## config.mk

```make
export PLATFORM = asap7
export DESIGN_NAME = rv_soc_ahb2apb_8b_bridge_flat
export DESIGN_NICKNAME = d
export VERILOG_FILES = /design/src/rtl/rv_soc_ahb2apb_8b_bridge_if.sv /design/src/rtl/rv_soc_ahb2apb_8b_bridge.sv /design/src/flat_wrapper.sv
export SDC_FILE = /design/constraint.sdc
export NUM_CORES = 1
export LEC_CHECK = 0
export BUFFER_PORTS_ARGS = -buffer_cell BUFx4_ASAP7_75t_R
export CAP_MARGIN = 20
export CORE_ASPECT_RATIO = 0.8
export CORE_MARGIN = 1
export CORE_UTILIZATION = 55
export CORNER = BC
export CTS_BUF_LIST = BUFx2_ASAP7_75t_R BUFx4_ASAP7_75t_R BUFx8_ASAP7_75t_R
export CTS_CLUSTER_DIAMETER = 20
export CTS_CLUSTER_SIZE = 16
export DETAILED_ROUTE_END_ITERATION = 7
export HOLD_SLACK_MARGIN = 5.0
export PLACE_DENSITY_LB_ADDON = 0.3
export SLEW_MARGIN = 20
export SYNTH_ARGS = -nofsm -noshare
export SYNTH_HDL_FRONTEND = slang
export SYNTH_SLANG_ARGS = --single-unit
```

## constraint.sdc

```tcl
# times in ps, capacitances in fF
create_clock -name HCLK -period 925 [get_ports HCLK]
set_input_delay 185 -clock HCLK [delete_from_list [all_inputs] [get_ports HCLK]]
set_output_delay 185 -clock HCLK [all_outputs]
set_load 5 [all_outputs]
```

## src/rtl/rv_soc_ahb2apb_8b_bridge_if.sv

```systemverilog
// AHB3-Lite slave / 8-bit APB master signal bundle for the ahb2apb bridge.
// Modport slave is the bridge's view; modport master is the surrounding system's view.
interface rv_soc_ahb2apb_8b_bridge_if #(
  parameter int HADDR_SIZE = 32,
  parameter int HDATA_SIZE = 32,
  parameter int PADDR_SIZE = 16,
  parameter int PDATA_SIZE = 8
);
  logic                  HSEL;
  logic [HADDR_SIZE-1:0] HADDR;
  logic [HDATA_SIZE-1:0] HWDATA;
  logic [HDATA_SIZE-1:0] HRDATA;
  logic                  HWRITE;
  logic [2:0]            HSIZE;
  logic [2:0]            HBURST;
  logic [3:0]            HPROT;
  logic [1:0]            HTRANS;
  logic                  HMASTLOCK;
  logic                  HREADY;
  logic                  HREADYOUT;
  logic                  HRESP;

  logic                  PSEL;
  logic                  PENABLE;
  logic                  PWRITE;
  logic [2:0]            PPROT;
  logic                  PSTRB;
  logic [PADDR_SIZE-1:0] PADDR;
  logic [PDATA_SIZE-1:0] PWDATA;
  logic [PDATA_SIZE-1:0] PRDATA;
  logic                  PREADY;
  logic                  PSLVERR;

  modport slave (
    input  HSEL, HADDR, HWDATA, HWRITE, HSIZE, HBURST, HPROT, HTRANS, HMASTLOCK, HREADY,
    output HRDATA, HREADYOUT, HRESP,
    output PSEL, PENABLE, PWRITE, PPROT, PSTRB, PADDR, PWDATA,
    input  PRDATA, PREADY, PSLVERR
  );

  modport master (
    output HSEL, HADDR, HWDATA, HWRITE, HSIZE, HBURST, HPROT, HTRANS, HMASTLOCK, HREADY,
    input  HRDATA, HREADYOUT, HRESP,
    input  PSEL, PENABLE, PWRITE, PPROT, PSTRB, PADDR, PWDATA,
    output PRDATA, PREADY, PSLVERR
  );
endinterface

```

## src/rtl/rv_soc_ahb2apb_8b_bridge.sv

```systemverilog
// AHB3-Lite to 8-bit APB bridge: splits byte/half/word accesses into 1/2/4 little-endian APB beats.
// Latency LOAD + 2 cycles per beat (+1 per PREADY=0 cycle); AHB stalled via HREADYOUT, PSLVERR -> 2-cycle ERROR.
module rv_soc_ahb2apb_8b_bridge #(
  parameter int HADDR_SIZE = 32,
  parameter int PADDR_SIZE = 16
) (
  input  logic                     HCLK,
  input  logic                     HRESETn,
  rv_soc_ahb2apb_8b_bridge_if.slave bus
);

  localparam logic [2:0] ST_IDLE   = 3'd0;
  localparam logic [2:0] ST_LOAD   = 3'd1;
  localparam logic [2:0] ST_SETUP  = 3'd2;
  localparam logic [2:0] ST_ACCESS = 3'd3;
  localparam logic [2:0] ST_ERR1   = 3'd4;
  localparam logic [2:0] ST_ERR2   = 3'd5;

  logic [2:0]            state_q, state_d;
  logic [PADDR_SIZE-1:0] addr_q, addr_d;
  logic                  write_q, write_d;
  logic [1:0]            size_q, size_d;
  logic [2:0]            pprot_q, pprot_d;
  logic [1:0]            beat_q, beat_d;
  logic [31:0]           wbuf_q, wbuf_d;
  logic [31:0]           rbuf_q, rbuf_d;
  logic [31:0]           rdata_q, rdata_d;

  logic        accept;
  logic        reject;
  logic        last_beat;
  logic [1:0]  lane;
  logic [31:0] rmerge;
  logic        unused_ok;

  assign accept = bus.HSEL & bus.HREADY & bus.HTRANS[1];
  assign reject = (bus.HSIZE > 3'd2)
               || ((bus.HSIZE == 3'd1) && bus.HADDR[0])
               || ((bus.HSIZE == 3'd2) && (bus.HADDR[1:0] != 2'b00));

  // Alignment is enforced on accept, so lane never wraps past the word.
  assign lane      = addr_q[1:0] + beat_q;
  assign last_beat = (beat_q == {size_q[1], size_q[1] | size_q[0]});

  // Beat 0 starts from zero so lanes outside the access read back as 0.
  always_comb begin
    rmerge = (beat_q == 2'd0) ? 32'd0 : rbuf_q;
    rmerge[{lane, 3'b000} +: 8] = bus.PRDATA;
  end

  always_comb begin
    state_d = state_q;
    addr_d  = addr_q;
    write_d = write_q;
    size_d  = size_q;
    pprot_d = pprot_q;
    beat_d  = beat_q;
    wbuf_d  = wbuf_q;
    rbuf_d  = rbuf_q;
    rdata_d = rdata_q;
    case (state_q)
      ST_IDLE, ST_ERR2: begin
        state_d = ST_IDLE;
        if (accept) begin
          addr_d  = bus.HADDR[PADDR_SIZE-1:0];
          write_d = bus.HWRITE;
          size_d  = bus.HSIZE[1:0];
          pprot_d = {~bus.HPROT[0], 1'b1, bus.HPROT[1]};
          beat_d  = 2'd0;
          state_d = reject ? ST_ERR1 : ST_LOAD;
        end
      end
      ST_LOAD: begin
        wbuf_d  = bus.HWDATA;
        state_d = ST_SETUP;
      end
      ST_SETUP: state_d = ST_ACCESS;
      ST_ACCESS: begin
        if (bus.PREADY) begin
          if (bus.PSLVERR) begin
            state_d = ST_ERR1;
          end else begin
            if (!write_q) begin
              rbuf_d = rmerge;
              if (last_beat) rdata_d = rmerge;
            end
            if (last_beat) begin
              state_d = ST_IDLE;
            end else begin
              beat_d  = beat_q + 2'd1;
              state_d = ST_SETUP;
            end
          end
        end
      end
      ST_ERR1: state_d = ST_ERR2;
      default: state_d = ST_IDLE;
    endcase
  end

  always_ff @(posedge HCLK or negedge HRESETn) begin
    if (!HRESETn) begin
      state_q <= ST_IDLE;
      addr_q  <= '0;
      write_q <= 1'b0;
      size_q  <= 2'd0;
      pprot_q <= 3'd0;
      beat_q  <= 2'd0;
      wbuf_q  <= 32'd0;
      rbuf_q  <= 32'd0;
      rdata_q <= 32'd0;
    end else begin
      state_q <= state_d;
      addr_q  <= addr_d;
      write_q <= write_d;
      size_q  <= size_d;
      pprot_q <= pprot_d;
      beat_q  <= beat_d;
      wbuf_q  <= wbuf_d;
      rbuf_q  <= rbuf_d;
      rdata_q <= rdata_d;
    end
  end

  assign bus.HREADYOUT = (state_q == ST_IDLE) || (state_q == ST_ERR2);
  assign bus.HRESP     = (state_q == ST_ERR1) || (state_q == ST_ERR2);
  assign bus.HRDATA    = rdata_q;

  assign bus.PSEL    = (state_q == ST_SETUP) || (state_q == ST_ACCESS);
  assign bus.PENABLE = (state_q == ST_ACCESS);
  assign bus.PWRITE  = write_q;
  assign bus.PSTRB   = write_q;
  assign bus.PPROT   = pprot_q;
  assign bus.PADDR   = addr_q + PADDR_SIZE'(beat_q);
  assign bus.PWDATA  = wbuf_q[{lane, 3'b000} +: 8];

  assign unused_ok = ^{bus.HBURST, bus.HMASTLOCK, bus.HPROT[3:2], bus.HTRANS[0],
                       bus.HADDR[HADDR_SIZE-1:PADDR_SIZE]};

endmodule

```

## src/flat_wrapper.sv

```systemverilog
// flat-port wrapper written by rule: the top's interface ports become plain ports
module rv_soc_ahb2apb_8b_bridge_flat 
#(
  parameter int HADDR_SIZE = 32,
  parameter int PADDR_SIZE = 16
)
  (HCLK, HRESETn, bus_HSEL, bus_HADDR, bus_HWDATA, bus_HWRITE, bus_HSIZE, bus_HBURST, bus_HPROT, bus_HTRANS, bus_HMASTLOCK, bus_HREADY, bus_HRDATA, bus_HREADYOUT, bus_HRESP, bus_PSEL, bus_PENABLE, bus_PWRITE, bus_PPROT, bus_PSTRB, bus_PADDR, bus_PWDATA, bus_PRDATA, bus_PREADY, bus_PSLVERR);
  rv_soc_ahb2apb_8b_bridge_if #(.HADDR_SIZE(HADDR_SIZE), .PADDR_SIZE(PADDR_SIZE)) bus_i ();
  input  logic HCLK;
  input  logic HRESETn;
  input wire logic [$bits(bus_i.HSEL)-1:0] bus_HSEL;
  input wire logic [$bits(bus_i.HADDR)-1:0] bus_HADDR;
  input wire logic [$bits(bus_i.HWDATA)-1:0] bus_HWDATA;
  input wire logic [$bits(bus_i.HWRITE)-1:0] bus_HWRITE;
  input wire logic [$bits(bus_i.HSIZE)-1:0] bus_HSIZE;
  input wire logic [$bits(bus_i.HBURST)-1:0] bus_HBURST;
  input wire logic [$bits(bus_i.HPROT)-1:0] bus_HPROT;
  input wire logic [$bits(bus_i.HTRANS)-1:0] bus_HTRANS;
  input wire logic [$bits(bus_i.HMASTLOCK)-1:0] bus_HMASTLOCK;
  input wire logic [$bits(bus_i.HREADY)-1:0] bus_HREADY;
  output wire logic [$bits(bus_i.HRDATA)-1:0] bus_HRDATA;
  output wire logic [$bits(bus_i.HREADYOUT)-1:0] bus_HREADYOUT;
  output wire logic [$bits(bus_i.HRESP)-1:0] bus_HRESP;
  output wire logic [$bits(bus_i.PSEL)-1:0] bus_PSEL;
  output wire logic [$bits(bus_i.PENABLE)-1:0] bus_PENABLE;
  output wire logic [$bits(bus_i.PWRITE)-1:0] bus_PWRITE;
  output wire logic [$bits(bus_i.PPROT)-1:0] bus_PPROT;
  output wire logic [$bits(bus_i.PSTRB)-1:0] bus_PSTRB;
  output wire logic [$bits(bus_i.PADDR)-1:0] bus_PADDR;
  output wire logic [$bits(bus_i.PWDATA)-1:0] bus_PWDATA;
  input wire logic [$bits(bus_i.PRDATA)-1:0] bus_PRDATA;
  input wire logic [$bits(bus_i.PREADY)-1:0] bus_PREADY;
  input wire logic [$bits(bus_i.PSLVERR)-1:0] bus_PSLVERR;
  assign bus_i.HSEL = bus_HSEL;
  assign bus_i.HADDR = bus_HADDR;
  assign bus_i.HWDATA = bus_HWDATA;
  assign bus_i.HWRITE = bus_HWRITE;
  assign bus_i.HSIZE = bus_HSIZE;
  assign bus_i.HBURST = bus_HBURST;
  assign bus_i.HPROT = bus_HPROT;
  assign bus_i.HTRANS = bus_HTRANS;
  assign bus_i.HMASTLOCK = bus_HMASTLOCK;
  assign bus_i.HREADY = bus_HREADY;
  assign bus_HRDATA = bus_i.HRDATA;
  assign bus_HREADYOUT = bus_i.HREADYOUT;
  assign bus_HRESP = bus_i.HRESP;
  assign bus_PSEL = bus_i.PSEL;
  assign bus_PENABLE = bus_i.PENABLE;
  assign bus_PWRITE = bus_i.PWRITE;
  assign bus_PPROT = bus_i.PPROT;
  assign bus_PSTRB = bus_i.PSTRB;
  assign bus_PADDR = bus_i.PADDR;
  assign bus_PWDATA = bus_i.PWDATA;
  assign bus_i.PRDATA = bus_PRDATA;
  assign bus_i.PREADY = bus_PREADY;
  assign bus_i.PSLVERR = bus_PSLVERR;
  rv_soc_ahb2apb_8b_bridge #(.HADDR_SIZE(HADDR_SIZE), .PADDR_SIZE(PADDR_SIZE)) u_core (.HCLK(HCLK), .HRESETn(HRESETn), .bus(bus_i));
endmodule
```

## asap7_excerpts/config.mk

```make
# From asap7/config.mk (excerpt)
# The design's config.mk overrides what is set with ?=.
export DONT_USE_CELLS          = *x1p*_ASAP7* *xp*_ASAP7*
export DONT_USE_CELLS          += SDF* ICG*
export MIN_ROUTING_LAYER       ?= M2
export MIN_CLK_ROUTING_LAYER   ?= M4
export MAX_ROUTING_LAYER       ?= M7
```

## asap7_excerpts/tech.lef

```lef
# From asap7/lef/asap7_tech_1x_201209.lef (excerpt)
LAYER M1
  TYPE ROUTING ;
  DIRECTION VERTICAL ;
  PITCH 0.036 ;
  WIDTH 0.018 ;
END M1
LAYER M2
  TYPE ROUTING ;
  DIRECTION HORIZONTAL ;
  WIDTH 0.018 ;
  PITCH 0.045 0.036 ;
END M2
LAYER M3
  TYPE ROUTING ;
  DIRECTION VERTICAL ;
  PITCH 0.036 ;
  WIDTH 0.018 ;
END M3
LAYER M4
  TYPE ROUTING ;
  DIRECTION HORIZONTAL ;
  PITCH 0.048 ;
  WIDTH 0.024 ;
END M4
LAYER M5
  TYPE ROUTING ;
  DIRECTION VERTICAL ;
  PITCH 0.048 ;
  WIDTH 0.024 ;
END M5
LAYER M6
  TYPE ROUTING ;
  DIRECTION HORIZONTAL ;
  PITCH 0.064 ;
  WIDTH 0.032 ;
END M6
LAYER M7
  TYPE ROUTING ;
  DIRECTION VERTICAL ;
  PITCH 0.064 ;
  WIDTH 0.032 ;
  TYPE ROUTING ;
  DIRECTION VERTICAL ;
END M7
# From asap7/lef/asap7sc7p5t_28_R_1x_220121a.lef (excerpt)
SITE asap7sc7p5t
  CLASS CORE ;
  SIZE 0.054 BY 0.270 ;
END asap7sc7p5t
```

## asap7_excerpts/setRC.tcl

```tcl
# From asap7/setRC.tcl (excerpt)
# kohm/um and fF/um, for estimates until the routed wires are extracted.
set_layer_rc -layer M2 -resistance 4.62311E-02 -capacitance 1.84542E-01
set_layer_rc -layer M3 -resistance 3.63251E-02 -capacitance 1.53955E-01
set_layer_rc -layer M4 -resistance 2.03083E-02 -capacitance 1.89434E-01
set_layer_rc -layer M5 -resistance 1.93005E-02 -capacitance 1.71593E-01
set_layer_rc -layer M6 -resistance 1.18619E-02 -capacitance 1.76146E-01
set_layer_rc -layer M7 -resistance 1.25311E-02 -capacitance 1.47030E-01
set_wire_rc -signal -resistance 3.23151E-02 -capacitance 1.73323E-01
set_wire_rc -clock -resistance 5.13971E-02 -capacitance 1.44549E-01
```

## asap7_excerpts/cells.lib

```liberty
/* An excerpt, not the whole library; the values are those that the flow read. It holds, for a
   selection of cell families, the type with the most total area after synthesis. Some cells of the
   worst setup path after layout are included. Some of that path's arcs have their delay table, with
   only the index points near the path's slews and loads. Of an arc's conditions, only those that
   set its delay on the path are kept. Units and nominal conditions, the same in each file, are
   given once. Other cells, attributes and tables are omitted. */
/* asap7/lib/NLDM/asap7sc7p5t_AO_RVT_FF_nldm_211120.lib.gz */
library (asap7sc7p5t_AO_RVT_FF_nldm_211120) {
  delay_model : table_lookup;
  capacitive_load_unit (1,ff);
  leakage_power_unit : "1pW";
  time_unit : "1ps";
  voltage_unit : "1V";
  nom_temperature : 0;
  nom_voltage : 0.77;
  operating_conditions (PVT_0P77V_0C) {
    process : 1;
    temperature : 0;
    voltage : 0.77;
  }
  lu_table_template (delay_template_7x7_x1) {
    variable_1 : input_net_transition;
    variable_2 : total_output_net_capacitance;
  }
  cell (AO21x1_ASAP7_75t_R) {
    area : 0.08748;
    leakage_power () {
      value : 82.0151;
    }
    pin (Y) {
      direction : output;
      function : "(A1 * A2) + (B)";
      timing () {
        related_pin : "A2";
        timing_sense : positive_unate;
        timing_type : combinational;
        cell_fall (delay_template_7x7_x1) {
          index_1 ("10, 20");
          index_2 ("0.72, 1.44");
          values ( \
            "14.8948, 17.0571", \
            "17.4909, 19.6835" \
          );
        }
      }
    }
    pin (A1) {
      direction : input;
      capacitance : 0.620008;
      rise_capacitance : 0.620008;
      fall_capacitance : 0.611597;
    }
    pin (A2) {
      direction : input;
      capacitance : 0.634173;
      rise_capacitance : 0.634173;
      fall_capacitance : 0.634001;
    }
    pin (B) {
      direction : input;
      capacitance : 0.634463;
      rise_capacitance : 0.626818;
      fall_capacitance : 0.634463;
    }
  }
}
/* asap7/lib/NLDM/asap7sc7p5t_INVBUF_RVT_FF_nldm_220122.lib.gz */
library (asap7sc7p5t_INVBUF_RVT_FF_nldm_211120) {
  lu_table_template (delay_template_7x7_x1) {
    variable_1 : input_net_transition;
    variable_2 : total_output_net_capacitance;
  }
  cell (BUFx4_ASAP7_75t_R) {
    area : 0.10206;
    pin (Y) {
      direction : output;
      function : "A";
      timing () {
        related_pin : "A";
        timing_sense : positive_unate;
        timing_type : combinational;
        cell_fall (delay_template_7x7_x1) {
          index_1 ("5, 10, 20");
          index_2 ("2.88, 5.76");
          values ( \
            "18.9473, 21.5124", \
            "20.4529, 23.065", \
            "23.9217, 26.5185" \
          );
        }
      }
    }
    pin (A) {
      direction : input;
      capacitance : 0.581966;
      rise_capacitance : 0.581966;
      fall_capacitance : 0.581489;
    }
  }
  cell (INVx2_ASAP7_75t_R) {
    area : 0.05832;
    pin (Y) {
      direction : output;
      function : "!A";
      timing () {
        related_pin : "A";
        timing_sense : negative_unate;
        timing_type : combinational;
        cell_rise (delay_template_7x7_x1) {
          index_1 ("20, 40, 80");
          index_2 ("46.08, 92.16");
          values ( \
            "68.7406, 129.233", \
            "75.9444, 136.188", \
            "89.9515, 150.031" \
          );
        }
      }
    }
    pin (A) {
      direction : input;
      capacitance : 1.32045;
      rise_capacitance : 1.31949;
      fall_capacitance : 1.32045;
    }
  }
}
/* asap7/lib/NLDM/asap7sc7p5t_OA_RVT_FF_nldm_211120.lib.gz */
library (asap7sc7p5t_OA_RVT_FF_nldm_211120) {
  lu_table_template (delay_template_7x7_x1) {
    variable_1 : input_net_transition;
    variable_2 : total_output_net_capacitance;
  }
  cell (OAI21x1_ASAP7_75t_R) {
    area : 0.11664;
    pin (Y) {
      direction : output;
      function : "(!A1 * !A2) + (!B)";
      timing () {
        related_pin : "B";
        timing_sense : negative_unate;
        timing_type : combinational;
        when : "(!A1 * A2)";
        cell_fall (delay_template_7x7_x1) {
          index_1 ("10, 20, 40");
          index_2 ("0.72, 1.44");
          values ( \
            "7.78411, 9.36725", \
            "9.66994, 11.7389", \
            "12.1052, 14.8063" \
          );
        }
      }
    }
    pin (A1) {
      direction : input;
      capacitance : 1.23921;
      rise_capacitance : 1.23921;
      fall_capacitance : 1.22492;
    }
    pin (A2) {
      direction : input;
      capacitance : 1.07892;
      rise_capacitance : 1.07761;
      fall_capacitance : 1.07892;
    }
    pin (B) {
      direction : input;
      capacitance : 1.37889;
      rise_capacitance : 1.37827;
      fall_capacitance : 1.37889;
    }
  }
}
/* asap7/lib/NLDM/asap7sc7p5t_SIMPLE_RVT_FF_nldm_211120.lib.gz */
library (asap7sc7p5t_SIMPLE_RVT_FF_nldm_250407) {
  lu_table_template (delay_template_7x7) {
    variable_1 : input_net_transition;
    variable_2 : total_output_net_capacitance;
  }
  cell (NOR2x1_ASAP7_75t_R) {
    area : 0.08748;
    cell_leakage_power : 45.8729;
    leakage_power () {
      value : 45.8729;
    }
    pin (Y) {
      direction : output;
      function : "(!A * !B)";
    }
    pin (A) {
      direction : input;
      capacitance : 1.08944;
      rise_capacitance : 1.05275;
      fall_capacitance : 1.08944;
    }
    pin (B) {
      direction : input;
      capacitance : 1.10419;
      rise_capacitance : 1.10419;
      fall_capacitance : 1.10223;
    }
  }
  cell (OR2x2_ASAP7_75t_R) {
    area : 0.08748;
    pin (Y) {
      direction : output;
      function : "(A) + (B)";
      timing () {
        related_pin : "B";
        timing_sense : positive_unate;
        timing_type : combinational;
        cell_rise (delay_template_7x7) {
          index_1 ("160, 320");
          index_2 ("1.44, 2.88");
          values ( \
            "33.2783, 36.071", \
            "41.3801, 44.5787" \
          );
        }
      }
    }
    pin (A) {
      direction : input;
      capacitance : 0.574119;
      rise_capacitance : 0.561511;
      fall_capacitance : 0.574119;
    }
    pin (B) {
      direction : input;
      capacitance : 0.572042;
      rise_capacitance : 0.572042;
      fall_capacitance : 0.571471;
    }
  }
  cell (XNOR2x2_ASAP7_75t_R) {
    area : 0.16038;
    pin (Y) {
      direction : output;
      function : "(A * B) + (!A * !B)";
      timing () {
        related_pin : "A";
        timing_sense : negative_unate;
        timing_type : combinational;
        when : "!B";
        cell_fall (delay_template_7x7) {
          index_1 ("20, 40, 80");
          index_2 ("11.52, 23.04, 46.08, 92.16");
          values ( \
            "42.4132, 56.1296, 83.0013, 136.508", \
            "45.6578, 59.3704, 86.2208, 139.728", \
            "50.1081, 63.826, 90.6592, 144.152" \
          );
        }
      }
    }
    pin (A) {
      direction : input;
      capacitance : 1.08224;
      rise_capacitance : 1.07583;
      fall_capacitance : 1.08224;
    }
    pin (B) {
      direction : input;
      capacitance : 1.01434;
      rise_capacitance : 1.01434;
      fall_capacitance : 0.918217;
    }
  }
}
/* asap7/lib/NLDM/asap7sc7p5t_SEQ_RVT_FF_nldm_220123.lib */
library (asap7sc7p5t_SEQ_RVT_FF_nldm_220123) {
  lu_table_template (delay_template_7x7) {
    variable_1 : input_net_transition;
    variable_2 : total_output_net_capacitance;
  }
  cell (DFFASRHQNx1_ASAP7_75t_R) {
    area : 0.37908;
    leakage_power () {
      value : 190.671;
    }
    pin (QN) {
      direction : output;
      function : "IQN";
      timing () {
        related_pin : "CLK";
        timing_sense : non_unate;
        timing_type : rising_edge;
        cell_rise (delay_template_7x7) {
          index_1 ("5, 10, 20");
          index_2 ("2.88, 5.76, 11.52, 23.04");
          values ( \
            "46.3054, 55.9834, 72.4464, 103.23", \
            "47.8334, 57.5094, 74.0094, 104.727", \
            "50.5411, 60.2201, 76.7139, 107.432" \
          );
        }
      }
    }
    pin (CLK) {
      direction : input;
      capacitance : 0.503152;
      rise_capacitance : 0.503152;
      fall_capacitance : 0.502958;
    }
    pin (D) {
      direction : input;
      capacitance : 0.623429;
      rise_capacitance : 0.623429;
      fall_capacitance : 0.620511;
    }
    pin (RESETN) {
      direction : input;
      capacitance : 0.802909;
      rise_capacitance : 0.802909;
      fall_capacitance : 0.800303;
    }
    pin (SETN) {
      direction : input;
      capacitance : 1.16446;
      rise_capacitance : 1.16211;
      fall_capacitance : 1.16446;
    }
    ff (IQN,IQNN) {
      clear : "!SETN";
      clocked_on : "CLK";
      next_state : "!D";
      preset : "!RESETN";
    }
  }
}
```

After elaboration in Yosys (flattened, before gate mapping). Index checks and enable logic that the tools add are counted.

Logic and storage cells: 64. Register bits after elaboration: 123.

Shifts and indexed selects: 3. Add/sub/neg operators: 4. Equality and inequality tests: 12. Mux-type cells: 13. Reductions and logical operators: 16. Bitwise logic cells: 6. Magnitude comparators: 1.

Operators by type and width (number): $bwmux W32 (1); $mux W32 (1); $shift A8 B7 Y32 const A (1); $shiftx A32 B6 Y8 (1); $shiftx A8 B7 Y32 (1); $add A16 B2 Y16 (1); $pmux W3 S5 (1); $mux W3 (4); $mux W2 (5); $reduce_and A5 Y1 (2); $eq A3 B2 Y1 const B (3); $neg A5 Y7 (1); $eq A3 B1 Y1 const B (2); $eq A3 B3 Y1 const B (2); $logic_or A1 B1 Y1 (5); $ne A2 B1 Y1 const B (2); $ne A2 B2 Y1 const B (2); $pmux W2 S2 (1); $reduce_and A4 Y1 (1); $reduce_bool A2 Y1 (2); $gt A3 B2 Y1 const B (1); $logic_not A3 Y1 (1); $not A1 Y1 (3); $add A2 B1 Y2 const B (1); 8 further kinds (10).

Longest topological paths before layout.
Depth after elaboration: 7. Gate-level depth with buffers: 9. Mapped depth without buffers: 6.

Least setup slack after synthesis. No wires, ideal clock.

Kind: flip-flop to output port. From: reg u_core.beat_q[1]. To: out bus_PADDR[15]. Setup slack: 484.2 ps. Cell stages (with the launch flop): 8. Buffers on the path: 1. Required time: 740.0 ps. Arrival time: 255.8 ps. Cells stage by stage: DFFASRHQNx1 BUFx2 INVx1 FAx1 OR5x1 OR5x1 OR4x1 XOR2x2.

Longest elaborated chain between the ends: 1.

RTL lines: start: declaration (line rv_soc_ahb2apb_8b_bridge.sv:24) `logic [1:0] beat_q, beat_d;`; start signal: assignment (line rv_soc_ahb2apb_8b_bridge.sv:118) `beat_q <= beat_d;`; $add A16 B2 Y16 (line rv_soc_ahb2apb_8b_bridge.sv:134) `assign bus.PADDR = addr_q + PADDR_SIZE'(beat_q);`; end: declaration (line flat_wrapper.sv:29) `output wire logic [$bits(bus_i.PADDR)-1:0] bus_PADDR;`.

No other way between the ends.

Worst setup path in the final report.
From: reg u_core.beat_q[0]. To: out bus_PWDATA[7].

Longest elaborated chain between the ends: 2.

RTL lines: $add A2 B2 Y2 (line rv_soc_ahb2apb_8b_bridge.sv:42) `assign lane = addr_q[1:0] + beat_q;`; $shiftx A32 B6 Y8 (line rv_soc_ahb2apb_8b_bridge.sv:135) `assign bus.PWDATA = wbuf_q[{lane, 3'b000} +: 8];`; end: declaration (line flat_wrapper.sv:30) `output wire logic [$bits(bus_i.PWDATA)-1:0] bus_PWDATA;`.

No other way between the ends.

Use of the excerpt's cells after synthesis.
Instances and area: DFFASRHQNx1 (number 123, area of all instances 46.627 um^2); AO21x1 (number 95, area of all instances 8.311 um^2); NOR2x1 (number 51, area of all instances 4.461 um^2); OAI21x1 (number 12, area of all instances 1.400 um^2); OR2x2 (number 9, area of all instances 0.787 um^2); XNOR2x2 (number 3, area of all instances 0.481 um^2); INVx2 (number 1, area of all instances 0.058 um^2); other types (24) (number 392, area of all instances 38.491 um^2); all cells (number 686, area of all instances 100.617 um^2).

Slew, load and delay along the final worst setup path. With extracted wires. A load is pins plus wire; the timer also models wire resistance, so a delay can differ from the table's value at that load.

Kind: flip-flop to output port. Clock arrival at the launching flip-flop: 57.1 ps.

Arc by arc: DFFASRHQNx1 (pins CLK to QN, edge in and out rise to rise, input wire delay 0.0 ps, input slew 11.0 ps, output load 9.59 fF, arc delay 67.9 ps); XNOR2x2 (pins A to Y, edge in and out rise to fall, input wire delay 2.2 ps, input slew 69.2 ps, output load 23.45 fF, arc delay 61.1 ps); INVx2 (pins A to Y, edge in and out fall to rise, input wire delay 0.6 ps, input slew 67.8 ps, output load 46.91 fF, arc delay 72.9 ps); OR2x2 (pins B to Y, edge in and out rise to rise, input wire delay 22.1 ps, input slew 173.2 ps, output load 1.43 fF, arc delay 33.9 ps); OAI21x1 (pins B to Y, edge in and out rise to fall, input wire delay 0.1 ps, input slew 12.0 ps, output load 0.72 fF, arc delay 8.2 ps); AO21x1 (pins A2 to Y, edge in and out fall to fall, input wire delay 0.1 ps, input slew 16.9 ps, output load 1.41 fF, arc delay 18.7 ps); BUFx4 (pins A to Y, edge in and out fall to fall, input wire delay 0.3 ps, input slew 11.5 ps, output load 5.23 fF, arc delay 22.9 ps).

Arrival time: 368.3 ps. Required time: 740.0 ps. Setup slack: 371.7 ps.

==> results.py <==
metrics = {
    "cts": {
        "cts-root-buf": "BUFx4",
        "cts.sinks": 123,
        "cts.clk_slew.worst_paths_ps": 11,
        "ctsResizeCount": 0,
        "postCtsSetupRepairBufs": 0,
        "ctsHoldBuffers": 0,
        "cts_htree_levels": 4,
        "tritoncts": "built",
        "numCtsBuffers": 17,
        "clock_latency_ps": 58,
        "cts_max_path_buffers": 2,
    },
    "floorplanning": {
        "die_area_sq_um": 241,
        "ios": 157,
        "rows": 44,
        "start_util": 0.562,
        "dieWidth_microns": 17.1,
        "core_area_sq_um": 179,
        "die_h_microns": 14.1,
    },
    "timing": {
        "finClkSkew_ps": 4.23,
        "setup_tns_ps": 0,
        "fmax_ghz": 1.81,
        "period_share": 0.598,
        "final-setup-viol-count": 0,
        "worstMarginPinSlew_ps": 221,
        "slew_headroom": 0.310,
        "finalWorstPathRequiredPeriod_ps": 553,
        "hold_viol_final": 0,
        "maxSlewViolCount": 0,
        "rsz0062_at_grt": "false",
    },
    "critical_path": {
        "end_kind": "output pin",
        "cp_data_required_time_ps": 740,
        "crit_path_start_kind": "flop",
        "rrSetupSlack_ps": 568,
        "cp_data_arrival_time_ps": 368,
        "crit_end": "bus_PWDATA[7]",
        "rr_endpoint": "u_core.bus.HRDATA[14]$_DFFE_PN0P_",
        "startpoint": "u_core.beat_q[0]$_DFFE_PN0P_",
        "regToRegStartpoint": "u_core.beat_q[0]$_DFFE_PN0P_",
        "criticalPathCategory": "flop to output pin",
        "critPathMaxFanout": 55,
        "rr_worst_depth": 5,
    },
    "outcome": {
        "status": "finished clean",
    },
    "synth": {
        "ys_warn_count": 1,
        "synth_area_per_cell_sq_um": 0.147,
        "seq_area_frac_synth": 0.463,
        "ys_types": 31,
        "synth_comb_area_leader": "compound AO/OA/AOI/OAI gates",
        "synthCells": 686,
        "synth-compound-area-share": 0.285,
        "synthAdderAreaFrac": 0.00203,
        "synth_area_sq_um": 101,
        "synth_xor_area_frac": 0.0223,
        "synthSimpleGateAreaFrac": 0.150,
        "yosys_register_bits": 123,
    },
    "grt": {
        "grt-ovfl-total": 0,
        "grt_max_degree": 124,
        "grt_usage": 0.102,
        "grt_pass1_wl_microns": 3180,
        "grt_pass1_vias": 6576,
    },
    "layout": {
        "n_antenna_cell": 0,
        "layout-drive-gt1-share": 0.343,
        "final_cells": 1011,
        "final_cell_mix": "BUFx4 (134), DFFASRHQNx1 (123), TIEHIx1 (123)",
        "final_common_cell": "BUFx4",
        "fin_nets": 1008,
        "area_delta_synth_final_pct": 22.8,
    },
    "route": {
        "dr.pass1.iters": 4,
        "vias": 7136,
        "dr_wl_m3_microns": 932,
        "m2_length_microns": 705,
        "wl_m4_microns": 268,
        "antenna_left": 0,
        "vias_per_cell": 7.06,
        "drt-total-wl_microns": 1970,
        "wl_per_cell_microns": 1.95,
        "drc": 0,
        "dr.first_iter.drc_count": 280,
        "top_layer_used": "M5",
    },
    "power": {
        "leakage_nw": 59.0,
        "p_per_area_nw_per_um2": 12200,
        "vdd_ir_drop_max_mv": 4.56,
    },
    "place": {
        "gp_congestion": 0.541,
        "dp.cells": 982,
        "dp_hpwl_microns": 1340,
        "portBuffers": 133,
    },
    "flow_run": {
        "max_cap_violations": 0,
    },
    "worst_hold_path": {
        "hp-start": "u_core.rbuf_q[29]$_DFFE_PN0P_",
        "min_path_type": "flop to flop",
    },
}
flip-flops by register name (all words and copies together), names as in the netlist:
signal             count
u_core.bus.PSTRB       1
u_core.addr_q         16
u_core.wbuf_q         32
u_core.state_q         3
u_core.beat_q          2
u_core.bus.HRDATA     32
u_core.rbuf_q         32
u_core.bus.PPROT       3
u_core.size_q          2
logic make-up (layout without fill, tap and decap cells):
group	after synthesis	in the layout
DFF	123	123
and+or+nand+nor	170	170
buffers and inverters	139	254
adders and majority gates	1	1
other	1	123
AOI/OAI and AO/OA	238	238
xor gates and xnor gates	14	14
worst max-delay path: stages (launching register included):
cell and delay [ps]:
DFFASRHQNx1 68, XNOR2x2 61, INVx2 73, OR2x2 34, OAI21x1 8, AO21x1 19
BUFx4 23
worst min path at each step:
| stage | end | depth (start not counted) |
|---|---|---|
| final | u_core.rbuf_q[29]$_DFFE_PN0P_ | 2 |
| after global routing | u_core.rbuf_q[29]$_DFFE_PN0P_ | 2 |
| after CTS | u_core.rbuf_q[19]$_DFFE_PN0P_ | 2 |
| after detailed placement | u_core.rbuf_q[19]$_DFFE_PN0P_ | 2 |
| after global placement | u_core.rbuf_q[16]$_DFFE_PN0P_ | 2 |
| after floorplan | u_core.rbuf_q[14]$_DFFE_PN0P_ | 2 |
synth_stat cells, drive strengths merged:
cell	n	area share
OR5	2	0.0023
AOI21	3	0.0035
BUF	50	0.038
AND4	5	0.0051
XNOR2	3	0.0048
OR3	13	0.011
OA211	18	0.021
TIEHI	1	0.00043
AO221	4	0.0058
OR4	3	0.0030
OA31	1	0.0022
OAI21	12	0.014
AO211	1	0.0023
NAND2	16	0.014
AOI221	1	0.0020
OR2	9	0.0078
AO32	25	0.029
FA	1	0.0020
AND3	34	0.030
INV	89	0.039
DFFASRHQN	123	0.46
XOR2	11	0.018
AO21	95	0.083
NOR2	51	0.044
AO31	32	0.074
AND2	37	0.033
AO22	8	0.010
OA21	38	0.039
metrics by stage:
stage / hold slack, ps / total power, mW / instance area (sq um) / setup WS (ps) / utilization
5_1_grt: 47.5 / 1.56 / 124 / 357 / 0.690
6_report: 46.4 / 1.51 / 124 / 372 / 0.690
4_1_cts: 46.3 / 1.51 / 123 / 379 / 0.687
3_3_place_gp: 45.5 / 1.31 / 119 / 443 / 0.663
2_1_floorplan: 44.6 / 1.14 / 106 / 484 / -
3_5_place_dp: 46.1 / 1.32 / 119 / 442 / 0.663
per-layer routing:
metal | track usage | vias up
M7 | 0 | -
M6 | 0 | 0
M5 | 0.0269 | 0
M4 | 0.0465 | 100
M3 | 0.194 | 522
M2 | 0.234 | 3830
M1 | - | 2684
layout make-up:
class,instances,area [sq um]
fill,962,55.4
sequential,123,46.6
multi-input combinational,423,46.3
timing repair buffer,138,14.5
tie,123,5.38
clock buffer,25,4.20
inverter,89,3.91
tap,88,2.57
clock inverter,2,0.117
power by group:
group | internal [mW] | switching (mW)
clock | 0.117 | 0.0711
combinational | 0.432 | 0.496
sequential | 0.324 | 0.0683
Power figures use the tool's default switching activity.
